**src/rtl/addr_gen_pkg.sv**
```systemverilog
// Shared types and defaults for the address generator.
package addr_gen_pkg;

  typedef enum logic [2:0] {
    ModeFixed  = 3'd0,
    ModeRandom = 3'd1,
    ModeWalk1  = 3'd2,
    ModeWalk0  = 3'd3,
    ModeIncr   = 3'd4
  } mode_t;

  typedef enum logic [1:0] {
    StIdle = 2'd0,
    StRun  = 2'd1,
    StFin  = 2'd2
  } state_t;

  localparam logic [31:0] DefaultLfsrPoly = 32'h8020_0003;
  localparam logic [31:0] DefaultLfsrSeed = 32'h0000_0001;

endpackage

```
**src/rtl/addr_gen_unit_if.sv**
```systemverilog
// Command and address-stream bundle between the generator (master) and its user (slave).
interface addr_gen_unit_if #(
  parameter int unsigned ADDR_W = 32,
  parameter int unsigned CNT_W  = 16
);
  logic              start_i;
  logic [2:0]        mode_i;
  logic [ADDR_W-1:0] base_addr_i;
  logic [ADDR_W-1:0] addr_mask_i;
  logic [CNT_W-1:0]  trans_cnt_i;
  logic [ADDR_W-1:0] addr_o;
  logic              addr_valid_o;
  logic              addr_ready_i;
  logic              busy_o;
  logic              done_o;

  modport master (
    input  start_i, mode_i, base_addr_i, addr_mask_i, trans_cnt_i, addr_ready_i,
    output addr_o, addr_valid_o, busy_o, done_o
  );

  modport slave (
    output start_i, mode_i, base_addr_i, addr_mask_i, trans_cnt_i, addr_ready_i,
    input  addr_o, addr_valid_o, busy_o, done_o
  );
endinterface

```
**src/rtl/lfsr_gen.sv**
```systemverilog
// Right-shifting Galois LFSR that steps only when adv_i is high.
module lfsr_gen #(
  parameter int unsigned  W    = 32,
  parameter logic [W-1:0] POLY = W'(32'h8020_0003),
  parameter logic [W-1:0] SEED = W'(32'h0000_0001)
) (
  input  logic         clk_i,
  input  logic         rst_i,
  input  logic         adv_i,
  output logic [W-1:0] value_o
);

  logic [W-1:0] lfsr_q, lfsr_d;

  always_comb begin
    lfsr_d = lfsr_q;
    if (adv_i) begin
      lfsr_d = lfsr_q[0] ? ((lfsr_q >> 1) ^ POLY) : (lfsr_q >> 1);
    end
  end

  always_ff @(posedge clk_i or posedge rst_i) begin
    if (rst_i) begin
      lfsr_q <= SEED;
    end else begin
      lfsr_q <= lfsr_d;
    end
  end

  assign value_o = lfsr_q;

endmodule

```
**src/rtl/addr_gen_unit.sv**
```systemverilog
// Address generator: issues trans_cnt addresses in one of five patterns over valid/ready.
// Define ADDR_GEN_ABORT_EN to add the abort_i input that ends a running sequence early.
module addr_gen_unit
  import addr_gen_pkg::*;
#(
  parameter int unsigned       ADDR_W    = 32,
  parameter int unsigned       CNT_W     = 16,
  parameter logic [ADDR_W-1:0] LFSR_POLY = ADDR_W'(DefaultLfsrPoly),
  parameter logic [ADDR_W-1:0] LFSR_SEED = ADDR_W'(DefaultLfsrSeed)
) (
  input  logic             clk_i,
  input  logic             rst_i,
`ifdef ADDR_GEN_ABORT_EN
  input  logic             abort_i,
`endif
  addr_gen_unit_if.master  bus
);

  state_t            state_q, state_d;
  mode_t             mode_q, mode_d, start_mode;
  logic [ADDR_W-1:0] base_q, base_d;
  logic [ADDR_W-1:0] mask_q, mask_d;
  logic [ADDR_W-1:0] addr_q, addr_d;
  logic [CNT_W-1:0]  remain_q, remain_d;
  logic              valid_q, valid_d;
  logic              busy_q, busy_d;
  logic              done_q, done_d;
  logic              xfer, lfsr_adv;
  logic [ADDR_W-1:0] lfsr_val, lfsr_nxt, first_addr, next_addr;

  function automatic logic [ADDR_W-1:0] win(input logic [ADDR_W-1:0] b,
                                            input logic [ADDR_W-1:0] m,
                                            input logic [ADDR_W-1:0] x);
    return (b & ~m) | (x & m);
  endfunction

  lfsr_gen #(
    .W    (ADDR_W),
    .POLY (LFSR_POLY),
    .SEED (LFSR_SEED)
  ) u_lfsr (
    .clk_i   (clk_i),
    .rst_i   (rst_i),
    .adv_i   (lfsr_adv),
    .value_o (lfsr_val)
  );

  // Value the LFSR moves to on this step; a transfer issues the window of that value.
  assign lfsr_nxt = lfsr_val[0] ? ((lfsr_val >> 1) ^ LFSR_POLY) : (lfsr_val >> 1);
  assign xfer     = valid_q & bus.addr_ready_i;

  always_comb begin
    start_mode = (bus.mode_i <= 3'd4) ? mode_t'(bus.mode_i) : ModeFixed;
    case (start_mode)
      ModeRandom: first_addr = win(bus.base_addr_i, bus.addr_mask_i, lfsr_val);
      ModeWalk1:  first_addr = {{(ADDR_W-1){1'b0}}, 1'b1};
      ModeWalk0:  first_addr = {{(ADDR_W-1){1'b1}}, 1'b0};
      default:    first_addr = bus.base_addr_i;
    endcase
    case (mode_q)
      ModeRandom: next_addr = win(base_q, mask_q, lfsr_nxt);
      ModeWalk1,
      ModeWalk0:  next_addr = {addr_q[ADDR_W-2:0], addr_q[ADDR_W-1]};
      ModeIncr:   next_addr = win(base_q, mask_q, addr_q + ADDR_W'(1));
      default:    next_addr = base_q;
    endcase
  end

  always_comb begin
    state_d  = state_q;
    mode_d   = mode_q;
    base_d   = base_q;
    mask_d   = mask_q;
    addr_d   = addr_q;
    remain_d = remain_q;
    valid_d  = valid_q;
    busy_d   = busy_q;
    done_d   = 1'b0;
    lfsr_adv = 1'b0;
    case (state_q)
      StIdle: begin
        if (bus.start_i) begin
          busy_d   = 1'b1;
          lfsr_adv = 1'b1;
          if (bus.trans_cnt_i != '0) begin
            mode_d   = start_mode;
            base_d   = bus.base_addr_i;
            mask_d   = bus.addr_mask_i;
            remain_d = bus.trans_cnt_i;
            addr_d   = first_addr;
            valid_d  = 1'b1;
            state_d  = StRun;
          end else begin
            state_d = StFin;
          end
        end
      end
      StRun: begin
        if (xfer) begin
          lfsr_adv = 1'b1;
          if (remain_q == CNT_W'(1)) begin
            valid_d = 1'b0;
            state_d = StFin;
          end else begin
            remain_d = remain_q - CNT_W'(1);
            addr_d   = next_addr;
          end
        end
`ifdef ADDR_GEN_ABORT_EN
        // A same-cycle transfer above still counts; nothing further is issued.
        if (abort_i) begin
          valid_d = 1'b0;
          state_d = StFin;
        end
`endif
      end
      StFin: begin
        done_d  = 1'b1;
        busy_d  = 1'b0;
        state_d = StIdle;
      end
      default: state_d = StIdle;
    endcase
  end

  always_ff @(posedge clk_i or posedge rst_i) begin
    if (rst_i) begin
      state_q  <= StIdle;
      mode_q   <= ModeFixed;
      base_q   <= '0;
      mask_q   <= '0;
      addr_q   <= '0;
      remain_q <= '0;
      valid_q  <= 1'b0;
      busy_q   <= 1'b0;
      done_q   <= 1'b0;
    end else begin
      state_q  <= state_d;
      mode_q   <= mode_d;
      base_q   <= base_d;
      mask_q   <= mask_d;
      addr_q   <= addr_d;
      remain_q <= remain_d;
      valid_q  <= valid_d;
      busy_q   <= busy_d;
      done_q   <= done_d;
    end
  end

  assign bus.addr_o       = addr_q;
  assign bus.addr_valid_o = valid_q;
  assign bus.busy_o       = busy_q;
  assign bus.done_o       = done_q;

endmodule

```
**src/flat_wrapper.sv**
```systemverilog
// flat-port wrapper written by rule: the top's interface ports become plain ports
module addr_gen_unit_flat import addr_gen_pkg::*;
#(
  parameter int unsigned       ADDR_W    = 32,
  parameter int unsigned       CNT_W     = 16,
  parameter logic [ADDR_W-1:0] LFSR_POLY = ADDR_W'(DefaultLfsrPoly),
  parameter logic [ADDR_W-1:0] LFSR_SEED = ADDR_W'(DefaultLfsrSeed)
)
  (clk_i, rst_i, bus_start_i, bus_mode_i, bus_base_addr_i, bus_addr_mask_i, bus_trans_cnt_i, bus_addr_ready_i, bus_addr_o, bus_addr_valid_o, bus_busy_o, bus_done_o);
  addr_gen_unit_if #(.ADDR_W(ADDR_W), .CNT_W(CNT_W)) bus_i ();
  input  logic clk_i;
  input  logic rst_i;
  input wire logic [$bits(bus_i.start_i)-1:0] bus_start_i;
  input wire logic [$bits(bus_i.mode_i)-1:0] bus_mode_i;
  input wire logic [$bits(bus_i.base_addr_i)-1:0] bus_base_addr_i;
  input wire logic [$bits(bus_i.addr_mask_i)-1:0] bus_addr_mask_i;
  input wire logic [$bits(bus_i.trans_cnt_i)-1:0] bus_trans_cnt_i;
  input wire logic [$bits(bus_i.addr_ready_i)-1:0] bus_addr_ready_i;
  output wire logic [$bits(bus_i.addr_o)-1:0] bus_addr_o;
  output wire logic [$bits(bus_i.addr_valid_o)-1:0] bus_addr_valid_o;
  output wire logic [$bits(bus_i.busy_o)-1:0] bus_busy_o;
  output wire logic [$bits(bus_i.done_o)-1:0] bus_done_o;
  assign bus_i.start_i = bus_start_i;
  assign bus_i.mode_i = bus_mode_i;
  assign bus_i.base_addr_i = bus_base_addr_i;
  assign bus_i.addr_mask_i = bus_addr_mask_i;
  assign bus_i.trans_cnt_i = bus_trans_cnt_i;
  assign bus_i.addr_ready_i = bus_addr_ready_i;
  assign bus_addr_o = bus_i.addr_o;
  assign bus_addr_valid_o = bus_i.addr_valid_o;
  assign bus_busy_o = bus_i.busy_o;
  assign bus_done_o = bus_i.done_o;
  addr_gen_unit #(.ADDR_W(ADDR_W), .CNT_W(CNT_W), .LFSR_POLY(LFSR_POLY), .LFSR_SEED(LFSR_SEED)) u_core (.clk_i(clk_i), .rst_i(rst_i), .bus(bus_i));
endmodule
```
**config.mk**
```make
export PLATFORM = ihp-sg13g2
export DESIGN_NAME = addr_gen_unit_flat
export DESIGN_NICKNAME = d
export VERILOG_FILES = /design/src/rtl/addr_gen_pkg.sv /design/src/rtl/addr_gen_unit_if.sv /design/src/rtl/lfsr_gen.sv /design/src/rtl/addr_gen_unit.sv /design/src/flat_wrapper.sv
export SDC_FILE = /design/constraint.sdc
export NUM_CORES = 1
export LEC_CHECK = 0
export BUFFER_PORTS_ARGS = -buffer_cell sg13g2_buf_2
export CAP_MARGIN = 25
export CELL_PAD_IN_SITES_DETAIL_PLACEMENT = 1
export CELL_PAD_IN_SITES_GLOBAL_PLACEMENT = 1
export CORE_MARGIN = 17
export CORE_UTILIZATION = 35
export DETAILED_ROUTE_END_ITERATION = 8
export MAX_ROUTING_LAYER = Metal4
export PLACE_DENSITY = 0.68
export REMOVE_ABC_BUFFERS = 1
export SLEW_MARGIN = 5
export SYNTH_ARGS = -nofsm -noshare
export SYNTH_HDL_FRONTEND = slang
export SYNTH_HIERARCHICAL = 1
export SYNTH_SLANG_ARGS = --single-unit
```
**constraint.sdc**
```tcl
create_clock -name clk_i -period 3.2 [get_ports clk_i]
set_input_delay 0.16 -clock clk_i [delete_from_list [all_inputs] [get_ports clk_i]]
set_output_delay 0.16 -clock clk_i [all_outputs]
set_load 0.01 [all_outputs]
```
Word level (Yosys, flattened, before mapping):

Cells that the tools add are included.
Widths: inputs -> output; s select.

* word-level logic and storage cells: 80
* flip-flop bits (word level): 152

* bitwise gates (word level): 12
* add/sub/neg operators: 2
* magnitude comparators: 1
* muxes and demuxes: 30
* eq/ne operators: 15
* reduce and logical (&&, ||, !) cells: 10

Operators with widths (number)
* $pmux 32 s3: 2
* $and 32x32->32: 5
* $mux 32: 5
* $or 32x32->32: 3
* $mux 16: 4
* $not 32->32: 2
* $pmux 32 s2: 1
* $add 32x1->32 const B: 1
* $pmux 16 s2: 1
* $eq 16x1->1 const B: 1
* $reduce_bool 16->1: 1
* $sub 16x1->16 const B: 1
* $eq 3x2->1 const B: 4
* $reduce_and 5->1: 2
* $mux 1: 8
* $mux 2: 4
* $eq 3x1->1 const B: 2
* $ne 2x1->1 const B: 3
* $pmux 1 s2: 3
* $reduce_and 3->1: 2
* $ne 2x2->1 const B: 2
* $not 3->4: 1
* $pmux 2 s2: 1
* $reduce_bool 2->1: 2
* 9 further kinds: 9

Depth between registers and ports, before layout:

Gate-level depths: netlist of run 1.

* word-level depth: 8
* depth in mapped cells: 11
* gate-level depth less buffers: 6

Hierarchy:

The synthesis of run 1 kept the hierarchy.

Modules (own cells, without submodules)
* addr_gen_unit: cells each 970, area an instance 14745.1 um^2, instances 1, seq. area each 5878.7 um^2
* lfsr_gen: cells each 74, area an instance 2375.0 um^2, instances 1, seq. area each 1567.6 um^2

Least setup slack after synthesis of run 1:

OpenSTA, ideal clock, no wires.

* path type: register to register
* from: reg u_core.addr_q[10] (netlist: u_core/bus.addr_o[10])
* to: reg u_core.addr_q[28] (netlist: u_core/bus.addr_o[28])
* arrival: 1.333 ns
* cell stages (with the launch flop): 10
* path slack: 1.732 ns
* clock period less this slack: 1.468 ns
* library setup time: 0.135 ns
* path buffers: 3
* cells stage by stage: dfrbpq_1 buf_8 nand4_1 buf_4 or4_1 buf_4 nor4_2 xnor2_1 a221oi_1 nor4_2

* word-level cells in the longest chain between the ends: 7

Ends and longest elaborated chain
* start, declared: line addr_gen_unit.sv:23 `logic [ADDR_W-1:0] addr_q, addr_d;`
* start signal, assigned: line addr_gen_unit.sv:142 `addr_q <= addr_d;`
* $add 32x1->32: line addr_gen_unit.sv:64 `ModeIncr: next_addr = win(base_q, mask_q, addr_q + ADDR_W'(1));`
* $and 32x32->32: line addr_gen_unit.sv:34 `return (b & ~m) | (x & m);`
* $or 32x32->32: line addr_gen_unit.sv:34
* $pmux 32 s3: line addr_gen_unit.sv:60 `case (mode_q)`
* $mux 32: line addr_gen_unit.sv:101 `if (remain_q == CNT_W'(1)) begin`
* $mux 32: line addr_gen_unit.sv:99 `if (xfer) begin`
* $pmux 32 s2: line addr_gen_unit.sv:80 `case (state_q)`

No other way between the ends. The select of a mux whose other input is x is not followed.
A chain may end at the register's enable or synchronous reset.

Worst setup path after layout of run 1:

* from: reg u_core.state_q[0]
* to: reg u_core.addr_q[6] (netlist: u_core/bus.addr_o[6])

* word-level cells in the longest chain between the ends: 3

Ends and longest elaborated chain
* start, declared: line addr_gen_unit.sv:19 `state_t state_q, state_d;`
* start signal, assigned: line addr_gen_unit.sv:128 `state_q <= StIdle;`
* start signal, assigned: line addr_gen_unit.sv:138 `state_q <= state_d;`
* $eq 2x1->1 / $logic_not 2->1 (equally long branches): line addr_gen_unit.sv:80
* $ne 2x2->1 (no source line) (tied with other cells)
* $reduce_and 5->1 (no source line)

Parallel ways exist; a longest one is shown, timed or not.

==> results of run 1 <==
[power by group through the flow]
stage	clock, mW	sequential (mW)	combinational, mW
detailed placement	0	3.49	0.977
floorplan	0	3.37	0.587
CTS	2.19	3.48	1.03
global route	2.28	3.52	1.14
finish	2.18	3.47	1.03
global placement	0	3.49	0.958
[logic make-up after synthesis]
group / count (synthesis) / synth area share
xor+xnor: 23 / 0.0195
mux: 102 / 0.108
simple gates: 345 / 0.188
compound gates: 285 / 0.173
buf+inv: 137 / 0.0760
flops: 152 / 0.435
[cell usage in the layout (no fill, tap or decap)]
cell             n
mux2_1         100
a21oi_1         77
or4_1            4
a22oi_1         14
buf_1          107
and3_1           9
buf_2          125
nor4_2           5
nand2_2          1
mux2_2           2
o21ai_1        122
and2_1          45
a221oi_1        50
nor4_1          18
nand4_1         24
or3_1            2
nand3_1         53
and4_1          10
xor2_1           4
buf_16          16
nor2b_1         14
nor3_1          23
inv_1           46
nand3b_1         7
or2_1            6
xnor2_1         19
dlygate4sd3_1   64
a21o_1          22
buf_8           33
nand2_1         78
nor2_1          27
nand2b_1        19
dfrbpq_1       152
[sequential cells by signal (all words and copies together), names as in the netlist]
signal,cells
u_core/base_q,32
u_core/bus.addr_o,32
u_core/bus.addr_valid_o,1
u_core/bus.busy_o,1
u_core/bus.done_o,1
u_core/mask_q,32
u_core/mode_q,3
u_core/remain_q,16
u_core/state_q,2
u_core/u_lfsr/value_o,32
[critical path: stages, from the launching register on]
cell	delay, ns
dfrbpq_1	0.19
buf_1	0.16
nand3_1	0.13
a21oi_1	0.23
o21ai_1	0.12
a21oi_1	0.27
buf_1	0.26
buf_2	0.21
buf_1	0.25
mux2_1	0.22
[per-stage QoR]
step | setup slack (ns) | area, um^2 | power (mW) | utilization | cells
2_1_floorplan | -0.349 | 16000 | 3.96 | - | 945
3_3_place_gp | 1.06 | 17900 | 4.45 | 0.371 | 1177
3_5_place_dp | 1.03 | 17900 | 4.47 | 0.371 | 1177
4_1_cts | 1.04 | 20500 | 6.69 | 0.424 | 1298
5_1_grt | 0.851 | 20500 | 6.94 | 0.424 | 1298
6_report | 1.05 | 20500 | 6.69 | 0.424 | 1298
[final timing paths]
| path | startpoint | endpoint | slack [ns] | cells past startpoint |
|---|---|---|---|---|
| max | u_core/state_q[0] | u_core/bus.addr_o[6] | 1.05 | 9 |
| max in group asynchronous | rst_i | u_core/remain_q[12] | 2.11 | 5 |
| min in group asynchronous | rst_i | u_core/u_lfsr/value_o[2] | 0.17 | 2 |
| min reg2reg | u_core/state_q[0] | u_core/bus.done_o | 0.27 | 1 |
| min | bus_addr_mask_i[16] | u_core/mask_q[16] | 0.03 | 2 |
| max reg2reg | u_core/state_q[0] | u_core/bus.addr_o[6] | 1.05 | 9 |
[layer usage]
| layer | GRT usage | vias to the layer above | wire length [um] |
|---|---|---|---|
| Metal2 | 0.243 | 4455 | 24700 |
| Metal3 | 0.163 | 262 | 22600 |
| Metal1 | - | 4409 | - |
| Metal4 | 0.00239 | 0 | 2000 |
| Metal5 | - | - | 0 |
[cell type report]
cell class              instances  area share
clock buffers                  49      0.0733
clock inverters                 8     0.00212
inverters                      38      0.0101
multi-input cells             755       0.408
flip-flops and latches        152       0.363
repair buffers                296       0.144
==> summary.txt, run 1 <==
Timing
  • Worst-Margin Slew: 0.795 ns
  • Setup TNS: 0 ns
  • Peak Freq: 465 MHz
  • Finish-stage setup viols: 0
  • Max-slew headroom: 0.683
  • RSZ-0062 raised after global routing: false
  • Tcrit/Tclk final: 0.672
  • Min Tclk post-route: 2.15 ns
  • Hold WS: 0.0281 ns
  • Worst clock skew: 0.00579 ns
  • Hold Fails Final Rpt: 0
  • Max-slew violation count: 0
  • Max-fanout violation count: 1

Yosys
  • Synth Area per Inst: 16.4 um^2
  • Cell variety after synth: 33
  • Ys flop type: dfrbpq_1
  • Largest area contributor in the netlist: dfrbpq_1
  • Post-synth top cells: dfrbpq_1 (152), o21ai_1 (122), mux2_1 (100), nand2_1 (78), a21oi_1 (77)
  • Sequential cell area fraction in the yosys report: 0.435
  • Synth Cell Area: 17100 um^2
  • Synth top area share: 0.435
  • Synth warn: 5
  • Post-Syn Instances: 1044
  • Synth area leaders: dfrbpq_1 (43%), mux2_1 (11%), o21ai_1 (6.5%), a221oi_1 (4.2%), a21oi_1 (4.1%)
  • Seq cells post-synth: 152
  • Most numerous cell in the Yosys netlist: dfrbpq_1

Clocking
  • Clock tree sinks: 152
  • Resized cells post-CTS: 0
  • CTS Buf Count: 49
  • Worst skew pair latency: 0.37 ns
  • Post-CTS Repair Setup Buffers: 0
  • Root Buffer: buf_8
  • Worst-path clk slew: 0.03 ns
  • Bufs on Longest Clock Path: 3
  • CTS tree: built
  • CTS H-tree depth: 5
  • CTS Hold Buffers Added: 64

Floorplan
  • Starting Density: 0.354
  • Chip Width: 255 um
  • Tap cell count: 0
  • I/O pins: 122
  • Die area: 65100 um^2
  • Core area: 48400 um^2
  • Placement row count: 58
  • Die Span Y: 255 um

Global routing
  • First-pass GRT wire length: 73700 um
  • Largest net degree at the start of global routing: 17
  • Total GRT Usage: 0.138
  • Initial antenna violation count: 0
  • Number of global-route vias before repair: 9593
  • Grt ovf: 0

Detailed routing
  • # DRC: 0
  • Final wirelength: 49300 um
  • Routed len/inst: 38.0 um
  • DRT Pass-1 Iters: 5
  • DR vias: 9126
  • Drt via density: 7.03
  • Detail Route Antenna Nets: 0
  • Iteration-0 DRC Markers: 542

Critical path
  • CP Data Arrival Time: 2.40 ns
  • CP Data Required Time: 3.45 ns
  • Worst setup EP type: register
  • Crit Path Category: reg2reg
  • Nature of the critical path startpoint: register
  • Critical path peak fanout: 8

Power
  • P_sw: 1.59 mW
  • PD cells: 326 nW/um^2
  • Switching Share: 0.238
  • Clock Power Share: 0.326
  • Leak: 1760 nW
  • Combinational fraction of design power: 0.155
  • P_int: 5.09 mW
  • Peak supply drop: 17400 uV
  • Seq pwr share: 0.519

Placement
  • Routability Congestion: 0.651
  • Placed wire-length estimate: 38100 um
  • I/O Buffers: 121

Outcome
  • Failing checks: fanout limit
  • Run status: finished, violations left

Finish
  • Area Growth Syn to Fin: 19.9%
  • Final nets: 1379
  • Multi-input logic area: 8370 um^2
  • Share of layout cells above drive strength 1: 0.140
  • Diodes inserted: 0
  • Fillers: 3332
  • Storage cell area: 7450 um^2

Worst hold path
  • Hold Crit Class: in2reg

Flow run
  • Max_cap viols: 0
(Power assumes the default switching activity.)
==> run 2, diff against run 1 <==
==> constraint.sdc (replaced) <==
create_clock -name clk_i -period 2.1 [get_ports clk_i]
set_input_delay 0.105 -clock clk_i [delete_from_list [all_inputs] [get_ports clk_i]]
set_output_delay 0.105 -clock clk_i [all_outputs]
set_load 0.01 [all_outputs]
==> summary.txt, run 2 (synthesized netlist as in run 1, its figures left out) <==
Outcome
  • Run status: finished, violations left
  • Failing checks: fanout limit

Placement
  • Placed wire-length estimate: 39000 um
  • Pre-CTS WS: 0.365 ns
  • Routability Congestion: 0.642
  • DP Area: 18200 um^2
  • I/O Buffers: 121
  • DP Cell Count: 1200

Floorplan
  • Core area: 48400 um^2
  • I/O pins: 122
  • Die Span Y: 255 um
  • Tap cell count: 0
  • Starting Density: 0.354
  • Chip Width: 255 um
  • Die area: 65100 um^2
  • Placement row count: 58

Clocking
  • Post-CTS Repair Setup Buffers: 0
  • CTS Buf Count: 49
  • Root Buffer: buf_8
  • Bufs on Longest Clock Path: 3
  • CTS tree: built
  • Clock tree sinks: 152
  • CTS H-tree depth: 5
  • Worst-path clk slew: 0.03 ns
  • Worst skew pair latency: 0.37 ns

Global routing
  • Largest net degree at the start of global routing: 17
  • Total GRT Usage: 0.140
  • Grt ovf: 0
  • Number of global-route vias before repair: 9769
  • First-pass GRT wire length: 75500 um
  • Initial antenna violation count: 0

Flow run
  • Max_cap viols: 0

Detailed routing
  • # DRC: 0
  • Routed len/inst: 37.7 um
  • DR vias: 9170
  • Detail Route Antenna Nets: 0
  • Final wirelength: 50300 um
  • Drt via density: 6.88
  • DRT Pass-1 Iters: 5
  • Iteration-0 DRC Markers: 536

Critical path
  • CP Data Required Time: 2.35 ns
  • Nature of the critical path startpoint: register
  • Crit Path Category: reg2reg
  • Critical path peak fanout: 7
  • Worst path max stage delay: 0.40 ns
  • CP Data Arrival Time: 1.99 ns
  • Crit path launch: u_core/bus.addr_o[10]
  • CP bufs+invs: 1
  • RR Startpoint: u_core/bus.addr_o[10]
  • CP max-delay cell: nor4_1
  • Worst setup EP type: register
  • Worst path cell trace: nand4_1, buf_1, nor4_1, a21oi_1, or4_1, a21oi_1, mux2_1
  • Most used cell, CP: a21oi_1
  • Cell family with most CP delay: simple AND/OR/NAND/NOR gates

Timing
  • Finish-stage setup viols: 0
  • Hold Fails Final Rpt: 0
  • Post-route worst setup slack: 0.362 ns
  • Worst-Margin Slew: 0.569 ns
  • Max-fanout violation count: 1
  • Tcrit/Tclk final: 0.828
  • Min Tclk post-route: 1.74 ns
  • RSZ-0062 raised after global routing: false
  • Worst clock skew: 0.00574 ns
  • Max-slew violation count: 0
  • Peak Freq: 575 MHz
  • Max-slew headroom: 0.773

Finish
  • Diodes inserted: 0
  • Final nets: 1414
  • Post-route cell area: 21000 um^2
  • Storage cell area: 7450 um^2
  • Layout Cells excl Fill: 1333
  • Core Util, Final: 0.433
  • Area Growth Syn to Fin: 22.5%
  • Share of layout cells above drive strength 1: 0.151
  • Commonest non-fill, non-tap cell in the layout: dfrbpq_1
  • Commonest non-fill, non-tap cells in the layout: dfrbpq_1 (152), buf_2 (138), o21ai_1 (122), buf_1 (111), mux2_1 (100)
  • Fillers: 3293
  • Multi-input logic area: 8370 um^2

Power
  • Leak: 1740 nW
  • Peak supply drop: 7260 uV
  • PD cells: 488 nW/um^2

Worst hold path
  • Hold Crit Class: in2reg
  • HP Start: bus_trans_cnt_i[1]
-- run 2: changes by cell type in the layout (fill, tap and decap cells not counted), sizes merged --
cell	previous run	this run
dlygate4sd3	64	76
buf	281	304
-- run 2: path summary, 6_finish.rpt --
path / endpoint / slack, ns / cells after the start
max: u_core/bus.addr_o[21] / 0.36 / 7
min reg2reg: u_core/bus.busy_o / 0.30 / 2
min: u_core/remain_q[1] / 0.03 / 3
min in group asynchronous: u_core/u_lfsr/value_o[3] / 0.10 / 2
max reg2reg: u_core/bus.addr_o[21] / 0.36 / 7
max in group asynchronous: u_core/mask_q[27] / 1.33 / 5
-- run 2: area by class of cell --
class                      count  share of cell area
clock buffer                  49              0.0717
clock inverter                 8             0.00208
inverter                      38             0.00986
multi-input combinational    755               0.399
sequential                   152               0.355
timing repair buffer         331               0.162
-- run 2: timing repair --
item | CTS | global route
setup endpoints to repair | 0 | 0
resized for setup | 0 | 0
endpoints found under the hold margin | 77 | 0
hold buffers | 76 | 0
-- run 2: tightest hold or removal path, cell delays in order --
cell and delay, ns:
buf_2 0.06, o21ai_1 0.09, a21oi_1 0.08
-- run 2: power breakdown --
part,internal (mW),switching [mW],total [mW]
Sequential,4.73,0.571,5.30
Clock,2.27,1.05,3.33
Combinational,0.792,0.828,1.62
-- run 2: per-layer routing --
| metal | GRT usage | vias up | wire length (um) |
|---|---|---|---|
| Metal5 | - | - | 0 |
| Metal4 | 0.00525 | 0 | 1930 |
| Metal3 | 0.163 | 218 | 22500 |
| Metal2 | 0.247 | 4467 | 25800 |
| Metal1 | - | 4485 | - |
-- run 2: metrics by stage --
stage                     total power [mW]  TNS (ns)  hold WS, ns
after floorplan                       6.03   -154.48        0.201
after global placement                6.80         0        0.280
after detailed placement              6.83         0        0.286
after CTS                             10.2         0      0.00198
after global routing                  10.6         0      0.00269
final                                 10.2         0       0.0276
==> run 3, diff against run 2 <==
--- a/config.mk
+++ b/config.mk
@@ -5,6 +5,7 @@
 export SDC_FILE = /design/constraint.sdc
 export NUM_CORES = 1
 export LEC_CHECK = 0
+export ABC_AREA = 1
 export BUFFER_PORTS_ARGS = -buffer_cell sg13g2_buf_2
 export CAP_MARGIN = 25
 export CELL_PAD_IN_SITES_DETAIL_PLACEMENT = 1
@@ -13,7 +14,7 @@
 export CORE_UTILIZATION = 35
 export DETAILED_ROUTE_END_ITERATION = 8
 export MAX_ROUTING_LAYER = Metal4
-export PLACE_DENSITY = 0.68
+export PLACE_DENSITY = 0.73
 export REMOVE_ABC_BUFFERS = 1
 export SLEW_MARGIN = 5
 export SYNTH_ARGS = -nofsm -noshare
==> constraint.sdc (replaced) <==
create_clock -name clk_i -period 1.5 [get_ports clk_i]
set_input_delay 0.075 -clock clk_i [delete_from_list [all_inputs] [get_ports clk_i]]
set_output_delay 0.075 -clock clk_i [all_outputs]
set_load 0.01 [all_outputs]
==> summary.txt, run 3 <==
Finish
  • Commonest non-fill, non-tap cells in the layout: buf_1 (201), o21ai_1 (194), buf_2 (175), nand2_1 (158), dfrbpq_1 (149)
  • Diodes inserted: 0
  • Storage cell area: 7450 um^2
  • Fillers: 3185
  • Final nets: 1662
  • Share of layout cells above drive strength 1: 0.206
  • Post-route cell area: 22100 um^2
  • Commonest non-fill, non-tap cell in the layout: buf_1
  • Area Growth Syn to Fin: 36.9%
  • Layout Cells excl Fill: 1581
  • Multi-input logic area: 7490 um^2

Yosys
  • Post-Syn Instances: 1101
  • Synth Area per Inst: 14.6 um^2
  • Synth warn: 5
  • Ys flop type: dfrbpq_1
  • Most numerous cell in the Yosys netlist: o21ai_1
  • Synth top area share: 0.462
  • Largest area contributor in the netlist: dfrbpq_1
  • Sequential cell area fraction in the yosys report: 0.462
  • Synth area leaders: dfrbpq_1 (46%), o21ai_1 (11%), nand2_1 (7.7%), a21oi_1 (5.9%), mux2_1 (4.5%)
  • Synth Cell Area: 16100 um^2
  • Seq cells post-synth: 152
  • Post-synth top cells: o21ai_1 (194), nand2_1 (170), dfrbpq_1 (152), inv_1 (118), a21oi_1 (104)
  • Cell variety after synth: 31

Critical path
  • Critical path peak fanout: 6
  • Crit Path Category: reg2reg
  • R2R cell count: 25
  • RR Endpoint: u_core/bus.addr_o[31]
  • CP Data Required Time: 1.76 ns
  • Worst setup EP type: register
  • Reg2Reg Setup Slack: -1.09 ns
  • CP Data Arrival Time: 2.84 ns
  • RR Startpoint: u_core/bus.addr_o[1]
  • Nature of the critical path startpoint: register

Power
  • P_int: 15.1 mW
  • Combinational fraction of design power: 0.381
  • Clock Power Share: 0.204
  • Peak supply drop: 14800 uV
  • P_sw: 7.72 mW
  • Leak: 1450 nW
  • Seq pwr share: 0.415
  • Switching Share: 0.338
  • PD cells: 1040 nW/um^2

Timing
  • Max-slew headroom: 0.893
  • Min Tclk post-route: 2.59 ns
  • Max-slew violation count: 0
  • Finish-stage setup viols: 23
  • Tcrit/Tclk final: 1.72
  • Peak Freq: 387 MHz
  • Post-route worst setup slack: -1.09 ns
  • Hold WS: 0.0767 ns
  • Worst clock skew: 0.0144 ns
  • Worst-Margin Slew: 0.270 ns
  • Setup TNS: -17.51 ns
  • Hold Fails Final Rpt: 0
  • Max-fanout violation count: 1
  • RSZ-0062 raised after global routing: true

Placement
  • Routability Congestion: 0.616
  • I/O Buffers: 121
  • Pre-CTS WS: -1.00 ns
  • Placed wire-length estimate: 36300 um
  • DP Cell Count: 1389
  • DP Area: 18400 um^2

Detailed routing
  • Routed len/inst: 31.4 um
  • Drt via density: 6.16
  • DRT Pass-1 Iters: 5
  • # DRC: 0
  • Iteration-0 DRC Markers: 534
  • Detail Route Antenna Nets: 0
  • Final wirelength: 49700 um
  • DR vias: 9742

Floorplan
  • Chip Width: 249 um
  • I/O pins: 122
  • Core area: 45300 um^2
  • Die area: 61800 um^2
  • Starting Density: 0.356
  • Die Span Y: 249 um
  • Tap cell count: 0
  • Placement row count: 56

Global routing
  • Grt ovf: 0
  • First-pass GRT wire length: 75900 um
  • Number of global-route vias before repair: 10300
  • Total GRT Usage: 0.147
  • Initial antenna violation count: 0
  • Largest net degree at the start of global routing: 17

Clocking
  • CTS tree: built
  • Root Buffer: buf_8
  • CTS Buf Count: 49
  • Clock tree sinks: 152
  • Bufs on Longest Clock Path: 3
  • CTS H-tree depth: 5
  • Worst skew pair latency: 0.38 ns
  • Worst-path clk slew: 0.03 ns

Outcome
  • Failing checks: fanout limit, setup timing
  • Run status: finished, violations left

Worst hold path
  • HP Start: bus_addr_ready_i
  • Hold Crit Class: in2reg
  • Hold path depth: 5
  • WHS Endpoint: u_core/state_q[1]

Flow run
  • Max_cap viols: 0
## run 3: changes by cell type after synthesis, moves of 12 or more
cell,before,now
and2_1,45,3
nor4_1,18,6
buf_2,32,1
nor2b_1,14,1
nand2_1,78,170
nor3_1,23,11
mux2_1,100,40
o21ai_1,122,194
nor2_1,27,70
inv_1,38,118
a21oi_1,77,104
a221oi_1,50,18
## run 3: critical path, stage by stage, from the launching register on
cell and delay [ns]:
dfrbpq_2 0.20, buf_8 0.08, nand3_1 0.13, nor3_2 0.12, nand4_1 0.13, buf_2 0.12
nor3_2 0.08, nand4_1 0.11, buf_2 0.12, nor3_2 0.13, nand4_1 0.11, buf_2 0.11
nor3_2 0.10, nand4_1 0.11, buf_2 0.12, nor3_2 0.09, buf_8 0.12, nand3_1 0.07
nand2_1 0.05, nand3_1 0.09, nand2_1 0.07, nand2_2 0.06, nand2_2 0.04, nand2_2 0.05
nand2_2 0.04, nand2_2 0.04
## run 3: cell type report
cell class                      instances  share of cell area
Multi-Input combinational cell        766               0.339
Clock inverter                          8             0.00197
Timing Repair Buffer                  485               0.221
Inverter                              121              0.0312
Sequential cell                       152               0.338
Clock buffer                           49              0.0682
## run 3: worst max-delay path by stage
stage	cells after the start	start	end	slack, ns
3_3_place_gp	22	u_core/bus.addr_o[1]	u_core/bus.addr_o[28]	-0.90
6_report	25	u_core/bus.addr_o[1]	u_core/bus.addr_o[31]	-1.09
5_1_grt	25	u_core/bus.addr_o[1]	u_core/bus.addr_o[31]	-1.33
2_1_floorplan	7	u_core/state_q[0]	u_core/mode_q[2]	-3.30
3_5_place_dp	24	u_core/bus.addr_o[2]	u_core/bus.addr_o[31]	-1.00
4_1_cts	25	u_core/bus.addr_o[1]	u_core/bus.addr_o[31]	-0.95
## run 3: what timing repair did
item	in CTS	in global routing
hold buffers	84	0
setup buffers	61	27
gates cloned	0	0
endpoints found under the hold margin	93	0
pin swaps	17	48
endpoints found under the setup margin	86	96
resized for setup	30	56
## run 3: cell families (layout without fill, tap and decap cells)
kind of cell              Yosys count  in the layout  share of synthesized area
AOI/OAI and AO/OA                 347            347                      0.207
xor gates and xnor gates            9              9                    0.00811
buffers and inverters             183            663                     0.0869
DFF                               152            152                      0.462
muxes                              40             40                     0.0451
and+or+nand+nor                   370            370                      0.191
## run 3: metrics by stage
step | util | power [mW]
after floorplan | - | 13.8
after global placement | 0.407 | 17.2
after detailed placement | 0.407 | 17.5
after CTS | 0.483 | 22.6
after global routing | 0.487 | 24.2
final | 0.487 | 22.9
## run 3: metal layers
metal | up-vias | GRT usage | wire length [um]
Metal4 | 0 | 0.00555 | 1940
Metal1 | 4839 | - | -
Metal2 | 4656 | 0.268 | 26600
Metal3 | 247 | 0.162 | 21100
Metal5 | - | - | 0
## run 3: power by group through the flow
| stage | Sequential (mW) | Combinational (mW) | Clock [mW] |
|---|---|---|---|
| final | 9.48 | 8.72 | 4.66 |
| after detailed placement | 9.47 | 8.04 | 0 |
| after floorplan | 9.22 | 4.61 | 0 |
| after global routing | 9.66 | 9.64 | 4.89 |
| after global placement | 9.42 | 7.76 | 0 |
| after CTS | 9.46 | 8.43 | 4.68 |
